File: src/rtl/sbus_channel_decoder.sv
// SBUS frame unpacker: validates a captured 25-byte frame, streams its 16 channels one
// per cycle, commits an atomic channel/flag bank, and watches for loss of good frames.
module sbus_channel_decoder #(
  parameter int CLK_HZ     = 50000000,
  parameter int TIMEOUT_MS = 100
) (
  input  logic           clk,
  input  logic           resetn,
  input  logic [199:0]   sbus_frame,
  input  logic           sbus_frame_valid,
  output logic           ch_valid,
  output logic [3:0]     ch_idx,
  output logic [10:0]    ch_data,
  output logic [175:0]   channels,
  output logic           ch17,
  output logic           ch18,
  output logic           frame_lost,
  output logic           failsafe,
  output logic           frame_done,
  output logic           frame_err,
  output logic           overrun,
  output logic [7:0]     err_count,
  output logic           link_lost
);

  localparam int NUM_CH = 16;
  localparam int CH_W   = 11;
  localparam int NUM_PB = 22;
  localparam int LIMIT  = CLK_HZ / 1000 * TIMEOUT_MS;
  localparam int WD_W   = $clog2(LIMIT) + 1;

  typedef enum logic [1:0] {IDLE, CHECK, UNPACK, COMMIT} state_t;

  state_t                         r_state;
  logic [199:0]                   r_frame;
  logic [3:0]                     r_idx;
  logic [WD_W-1:0]                r_wd;
  logic [NUM_CH*CH_W-1:0]         w_payload;
  logic [NUM_CH-1:0][CH_W-1:0]    w_ch;
  logic [7:0]                     w_flags;
  logic                           w_hdr_ok;
  logic                           w_commit;
  logic                           w_unused_flags;

  // Payload byte k+1 lands in P[8k+7:8k]; bit 0 of each byte is the first wire bit.
  for (genvar k = 0; k < NUM_PB; k++) begin : g_pbyte
    assign w_payload[8*k +: 8] = r_frame[199-8*(k+1) -: 8];
  end

  assign w_ch           = w_payload;
  assign w_flags        = r_frame[15:8];
  assign w_unused_flags = ^w_flags[7:4];
  assign w_hdr_ok       = (r_frame[199:192] == 8'h0F) && (r_frame[7:0] == 8'h00);
  assign w_commit       = (r_state == COMMIT);

  always_ff @(posedge clk or negedge resetn) begin
    if (!resetn) begin
      r_state    <= IDLE;
      r_frame    <= '0;
      r_idx      <= '0;
      ch_valid   <= 1'b0;
      ch_idx     <= '0;
      ch_data    <= '0;
      channels   <= '0;
      ch17       <= 1'b0;
      ch18       <= 1'b0;
      frame_lost <= 1'b0;
      failsafe   <= 1'b0;
      frame_done <= 1'b0;
      frame_err  <= 1'b0;
      overrun    <= 1'b0;
      err_count  <= '0;
    end else begin
      ch_valid   <= 1'b0;
      frame_done <= 1'b0;
      frame_err  <= 1'b0;
      overrun    <= sbus_frame_valid && (r_state != IDLE);
      case (r_state)
        IDLE: begin
          if (sbus_frame_valid) begin
            r_frame <= sbus_frame;
            r_state <= CHECK;
          end
        end
        CHECK: begin
          // Channel 0 is emitted here so the stream starts the cycle after CHECK.
          if (w_hdr_ok) begin
            ch_valid <= 1'b1;
            ch_idx   <= 4'd0;
            ch_data  <= w_ch[0];
            r_idx    <= 4'd1;
            r_state  <= UNPACK;
          end else begin
            frame_err <= 1'b1;
            if (err_count != 8'hFF) err_count <= err_count + 8'd1;
            r_state <= IDLE;
          end
        end
        UNPACK: begin
          ch_valid <= 1'b1;
          ch_idx   <= r_idx;
          ch_data  <= w_ch[r_idx];
          r_idx    <= r_idx + 4'd1;
          if (r_idx == 4'd15) r_state <= COMMIT;
        end
        COMMIT: begin
          channels   <= w_payload;
          ch17       <= w_flags[0];
          ch18       <= w_flags[1];
          frame_lost <= w_flags[2];
          failsafe   <= w_flags[3];
          frame_done <= 1'b1;
          r_idx      <= 4'd0;
          r_state    <= IDLE;
        end
        default: r_state <= IDLE;
      endcase
    end
  end

  // Commit has priority over the limit so a good frame always clears the flag.
  always_ff @(posedge clk or negedge resetn) begin
    if (!resetn) begin
      r_wd      <= '0;
      link_lost <= 1'b1;
    end else if (w_commit) begin
      r_wd      <= '0;
      link_lost <= 1'b0;
    end else if (r_wd < WD_W'(LIMIT)) begin
      r_wd <= r_wd + WD_W'(1);
      if (r_wd == WD_W'(LIMIT - 1)) link_lost <= 1'b1;
    end else begin
      link_lost <= 1'b1;
    end
  end

endmodule

File: config.mk
export PLATFORM = asap7
export DESIGN_NAME = sbus_channel_decoder
export DESIGN_NICKNAME = d
export VERILOG_FILES = /design/src/rtl/sbus_channel_decoder.sv
export SDC_FILE = /design/constraint.sdc
export NUM_CORES = 1
export LEC_CHECK = 0
export BUFFER_PORTS_ARGS = -buffer_cell BUFx2_ASAP7_75t_R
export CAP_MARGIN = 15
export CORE_MARGIN = 2
export CORE_UTILIZATION = 40
export CORNER = TC
export CTS_CLUSTER_DIAMETER = 25
export DETAILED_ROUTE_END_ITERATION = 6
export GPL_TIMING_DRIVEN = 1
export PLACE_DENSITY = 0.62
export SYNTH_ARGS = -nofsm -noshare
export SYNTH_HDL_FRONTEND = slang
export SYNTH_SLANG_ARGS = --single-unit
File: constraint.sdc
# times in ps, capacitances in fF
create_clock -name clk -period 430 [get_ports clk]
set_clock_uncertainty 5 [all_clocks]
set_input_delay 129 -clock clk [delete_from_list [all_inputs] [get_ports clk]]
set_output_delay 129 -clock clk [all_outputs]
set_load 2 [all_outputs]
==> run_results.csv, run 1 <==
group,metric,value,unit
finish,drive_gt1_share,29.32,%
floorplanning,row_count,100,
route,drc,0,
worst_setup_path,r2r_cells,6,
timing,hold_viol_final,0,
floorplanning,start_util,40.57,%
finish,final_util,49.13,%
place,numPortBuffers,406,
route,drt_wl_total,8.025,mm
route,wl_per_cell,2.612,um
floorplanning,ios,411,
timing,relSlewSlack,30.82,%
logic_synthesis,synth_area,298.1,sq um
route,ant_nets,0,
worst_setup_path,regToRegSetupSlack,37,ps
worst_setup_path,r2r_start,"r_idx[0]",
clock_network,htreeDepth,1,
clock_network,ctsLongestPathBuffers,3,
logic_synthesis,synth_xor_area_share,0.7043,%
timing,fmax,2545,MHz
logic_synthesis,synth_flop_cell,"DFFASRHQNx1",
timing,tightest_slew,221.4,ps
worst_setup_path,critPathKind,"register to register",
route,first_iter_violations,525,
logic_synthesis,syn_inst,2020,
route,drt-m2-wl,2.920,mm
run,max-cap-violations,0,
logic_synthesis,synth_top_cell_by_area,"DFFASRHQNx1",
power,seqPwrFrac,44.2,%
clock_network,cts_resized,0,
worst_setup_path,cp-start-kind,"register",
route,m4WireLength,1.068,mm
finish,syn_to_final_growth,21.11,%
route,dr.pass1.iters,4,
logic_synthesis,synth_fa_ha_area_share,0,%
timing,setup_viol,0,
logic_synthesis,yosysWarnings,1,
worst_setup_path,cp_max_fo,125,
place,dp_hpwl,6.068,mm
timing,fin_tns_setup,0,ps
logic_synthesis,seq_area_frac_synth,55.19,%
power,power.internal,1.554,mW
global_route,overflow,0,
logic_synthesis,netlist-cell-type-count,41,
route,num_vias,21140,
power,leakagePower,267.3,nW
logic_synthesis,async_flop_share,100.0,%
timing,post-route-period-util,91.39,%
finish,stdcell_area,361.0,sq um
finish,nNetsFinal,3005,
global_route,grt_pass1_wl,11.61,mm
worst_setup_path,cp.required,512,ps
clock_network,cts_tree,"built",
clock_network,path_clk_slew,18,ps
floorplanning,die_y,31.30,um
outcome,outcome,"finished, final reports clean",
route,via_per_inst,6.883,
place,placed_area,349.9,sq um
global_route,grt_pass1_vias,18660,
power,netSwitchingPower,755.9,uW
logic_synthesis,synth_seq_cells,434,
power,power_density,6399,mW/mm^2
hold_path,worstHoldPathType,"input port to async pin",
logic_synthesis,yosys-top-cells-count,"434 x DFFASRHQNx1, 295 x INVx1, 252 x NAND2x1",
power,combPwrFrac,16.2,%
logic_synthesis,synth_top_area_share,55.19,%
floorplanning,coreArea,734.8,sq um
worst_setup_path,r2r-end,"ch_data[6]",
logic_synthesis,synth_most_common_cell,"DFFASRHQNx1",
clock_network,cts_sinks,434,
global_route,grt_max_degree,126,
clock_network,postCtsHoldBufs,0,
timing,rsz0062_at_grt,"no",
floorplanning,fp.dieArea,979.7,sq um
timing,layout_setup_ws,37.03,ps
power,swShare,32.72,%
place,place_ws,74.26,ps
logic_synthesis,synth_comb_area_leader,"compound AO/OA/AOI/OAI gates",
logic_synthesis,synth-compound-area-share,18.67,%
worst_setup_path,worstPathArrival,475,ps
power,clock_power_share,39.6,%
route,m3_length,3.641,mm
clock_network,worstSkewPairLatency,104,ps
finish,n_antenna_cell,0,
clock_network,cts_made_buffers,26,
logic_synthesis,syn_avg_cell_area,0.1476,sq um
logic_synthesis,yosys-top-cells-area,"DFFASRHQNx1 55%, NAND2x1 7.4%, AO21x1 6.8%",
worst_setup_path,cp-end-kind,"register",
power,vdd.ir_drop.worst,4.555,mV
timing,min_period,393.0,ps
clock_network,cts_setup_buffers,0,
place,gp_congestion,0.5592,
logic_synthesis,synthSimpleGateAreaFrac,17.93,%
global_route,grt.total_usage,9.523,%
floorplanning,die_w,31.30,um
timing,slew_violations,0,
clock_network,cts_root_buffer,"BUFx8",
kinds of logic after synthesis:
group | count (synthesis)
compound gates | 554
xor+xnor | 13
buf+inv | 421
flops | 434
other cells | 1
simple gates | 597
sequential cells by signal, indices dropped and copies added (netlist names):
name,cells
r_frame,196
r_wd,24
link_lost,1
failsafe,1
r_state,2
ch_valid,1
channels,176
r_idx,4
ch_data,11
err_count,8
ch18,1
ch17,1
frame_err,1
overrun,1
frame_done,1
frame_lost,1
ch_idx,4
placed cells by master, fill, tap and decap left out, drive strengths merged:
master and instances:
BUF 479, DFFASRHQN 434, TIEHI 434, INV 307, NAND2 254, AO21 232
NOR2 208, OA21 198, OA211 67, OR3 45, AND2 31, OAI21 20
AND3 15, AO32 14, OR2 13, XNOR2 11, AND4 10, AO221 8
OR5 7, OR4 7, AOI21 6, NOR3 5, AOI22 3, CKINVDC 3
OA31 2, AOI211 2, XOR2 2, NAND3 1, OAI22 1, AO22 1
AND5 1
power by group through the flow:
stage,registers (mW),logic [mW],clock network (mW)
5_1_grt,1.03,0.397,0.961
6_report,1.02,0.374,0.915
3_5_place_dp,1.04,0.373,0
4_1_cts,1.02,0.375,0.927
2_1_floorplan,1.02,0.273,0
3_3_place_gp,1.04,0.370,0
critical path: stages (launching register included):
cell,delay [ps]
DFFASRHQNx1,75
BUFx24,45
OA211x2,69
OR3x1,33
OA21x2,20
AO32x1,30
AO221x1,31
worst max-delay path by stage:
stage / cells after the start / endpoint / slack, ps / from
after floorplan: 5 / r_wd[22] / 107 / r_wd[7]
after global placement: 5 / channels[135] / 75 / r_state[0]
after detailed placement: 5 / channels[157] / 74 / r_state[0]
after CTS: 2 / err_count[0] / 56 / err_count[0]
after global routing: 7 / ch_data[5] / 36 / r_idx[0]
final: 6 / ch_data[6] / 37 / r_idx[0]
per-layer routing:
layer	part of all wire [%]	GRT usage, %
M7	0	0
M6	0	0
M5	4.9	2.618
M4	13	4.249
M3	45	18.27
M2	36	21.88
final cells by class:
cell class	count	area (sq um)
tie cells	434	18.98
clock inverters	14	2.056
inverters	296	13.02
flip-flops and latches	434	164.5
repair buffers	446	34.89
multi-input cells	1164	111.2
well taps	251	7.319
clock buffers	33	9.040
fillers	3847	373.8
stage by stage:
stage,hold WS (ps),power [mW],std cells
2_1_floorplan,51.51,1.295,2453
3_3_place_gp,53.36,1.408,3025
3_5_place_dp,56.47,1.413,3025
4_1_cts,23.89,2.323,3072
5_1_grt,21.19,2.384,3072
6_report,24.54,2.310,3072
No activity file was read; power rests on OpenSTA's default activity.
==> run 2: changes to the inputs <==
==> constraint.sdc (replaced) <==
# times in ps, capacitances in fF
create_clock -name clk -period 430 [get_ports clk]
set_clock_uncertainty 5 [all_clocks]
set_input_delay 21.5 -clock clk [delete_from_list [all_inputs] [get_ports clk]]
set_output_delay 21.5 -clock clk [all_outputs]
set_load 2 [all_outputs]
==> run_results.csv, run 2 (same netlist as run 1, synthesis figures left out) <==
group,metric,value,unit
clock_network,cts_sinks,434,
finish,reg_top3,"r_frame (196), channels (176), r_wd (24)",
route,drc,0,
outcome,outcome,"finished, final reports clean",
place,placedCellCount,3032,
finish,final_cell_mix,"1,246 x BUFx2, 434 x DFFASRHQNx1, 434 x TIEHIx1",
timing,tightest_slew,293.0,ps
place,gp_congestion,0.5552,
timing,hold_viol_final,0,
power,seqPwrFrac,41.2,%
timing,relSlewSlack,8.436,%
route,wl_per_cell,2.296,um
route,dr.pass1.iters,4,
clock_network,path_clk_slew,17,ps
finish,syn_to_final_growth,41.61,%
floorplanning,ios,411,
timing,post-route-period-util,88.81,%
floorplanning,row_count,100,
route,drt-m2-wl,3.108,mm
power,netSwitchingPower,800.3,uW
worst_setup_path,cp-start-kind,"register",
finish,n_antenna_cell,0,
power,power_density,5870,mW/mm^2
global_route,grt_pass1_wl,12.75,mm
finish,top_register,"r_frame",
worst_setup_path,critPathKind,"register to register",
global_route,grt_pass1_vias,22100,
floorplanning,die_w,31.30,um
clock_network,cts_tree,"built",
clock_network,ctsLongestPathBuffers,3,
timing,min_period,381.9,ps
timing,fin_tns_setup,0,ps
timing,fmax,2619,MHz
finish,stdcell_area,422.1,sq um
hold_path,worstHoldPathType,"input port to async pin",
worst_setup_path,cp_max_fo,58,
finish,final_cells,3920,
timing,layout_setup_ws,48.14,ps
power,swShare,32.29,%
floorplanning,fp.dieArea,979.7,sq um
timing,slew_violations,0,
clock_network,cts_root_buffer,"BUFx8",
clock_network,worstSkewPairLatency,102,ps
worst_setup_path,cp.required,518,ps
route,drt_wl_total,9.000,mm
route,via_per_inst,6.443,
timing,setup_viol,0,
run,max-cap-violations,0,
route,num_vias,25260,
power,vdd.ir_drop.worst,4.987,mV
finish,fillers,3577,
clock_network,cts_made_buffers,25,
floorplanning,coreArea,734.8,sq um
finish,nNetsFinal,3853,
global_route,overflow,0,
power,combPwrFrac,22.5,%
finish,drive_gt1_share,45.65,%
route,m4WireLength,1.089,mm
place,place_ws,76.99,ps
timing,rsz0062_at_grt,"no",
global_route,grt.total_usage,10.25,%
floorplanning,start_util,40.57,%
worst_setup_path,cp-end-kind,"register",
place,dp_hpwl,6.128,mm
finish,layout.cells.most_common,"BUFx2",
route,m3_length,4.470,mm
place,placed_area,350.4,sq um
floorplanning,die_y,31.30,um
route,ant_nets,0,
power,power.internal,1.678,mW
power,clock_power_share,36.3,%
route,first_iter_violations,673,
global_route,grt_max_degree,126,
finish,largest_reg_flops,196,
power,leakagePower,326.0,nW
place,numPortBuffers,406,
worst_setup_path,worstPathArrival,470,ps
clock_network,htreeDepth,1,
## run 2: cell count changes in the layout (fill, tap and decap cells not counted)
cell / previous run / this run
BUFx10: 8 / 6
BUFx16f: 23 / 22
BUFx2: 407 / 1246
BUFx3: 20 / 27
BUFx6f: 15 / 17
BUFx8: 5 / 8
CKINVDCx11: 1 / 0
CKINVDCx14: 1 / 0
CKINVDCx6p67: 1 / 0
INVx4: 5 / 4
INVx5: 2 / 4
INVx6: 0 / 1
INVx8: 0 / 1
## run 2: critical path, cell delays in order (launching register included)
cell and delay (ps):
DFFASRHQNx1 65, BUFx3 63, OA211x2 89, OR3x1 34
OA21x2 23, AO32x1 32, AO221x1 31
## run 2: through the flow
step / hold WS [ps] / utilization (%) / power, mW
after floorplan: -10.17 / - / 1.295
after detailed placement: 27.70 / 47.69 / 1.415
after global routing: -0.1464 / 57.45 / 2.554
final: 2.551 / 57.45 / 2.478
after CTS: -20.44 / 55.22 / 2.442
after global placement: 30.49 / 47.69 / 1.410
## run 2: per-layer routing
| layer | vias up | track usage [%] |
|---|---|---|
| M7 | - | 0 |
| M6 | 2 | 0 |
| M5 | 2 | 2.243 |
| M4 | 291 | 3.541 |
| M3 | 1796 | 21.12 |
| M2 | 13890 | 23.25 |
| M1 | 9277 | - |
## run 2: final cells by class
class	instances	area (sq um)	area share, %
clock inverter	14	1.298	0.3074
tie	434	18.98	4.497
tap	251	7.319	1.734
inverter	296	13.02	3.084
timing repair buffer	1295	96.87	22.95
sequential	434	164.5	38.97
multi-input combinational	1164	111.2	26.35
clock buffer	32	8.923	2.114
## run 2: power groups by stage
stage | clock network, mW | logic [mW] | registers, mW
finish | 0.899 | 0.558 | 1.02
global route | 0.942 | 0.585 | 1.03
CTS | 0.906 | 0.515 | 1.02
detailed placement | 0 | 0.375 | 1.04
global placement | 0 | 0.372 | 1.04
floorplan | 0 | 0.273 | 1.02
## run 2: worst paths after layout
path | from | end | slack, ps | cells after the start
max in group asynchronous | resetn | link_lost | 266 | 6
worst min-delay path | resetn | r_frame[152] | 3 | 5
worst min register to register | err_count[7] | err_count[7] | 54 | 1
worst max-delay path | r_idx[1] | ch_data[4] | 48 | 6
worst max register to register | r_idx[1] | ch_data[4] | 48 | 6
min in group clk | sbus_frame[186] | r_frame[186] | 4 | 6
## run 2: repair_timing
item | CTS | global route
hold buffers | 617 | 225
hold endpoints to repair | 324 | 186
setup buffers | 0 | 0
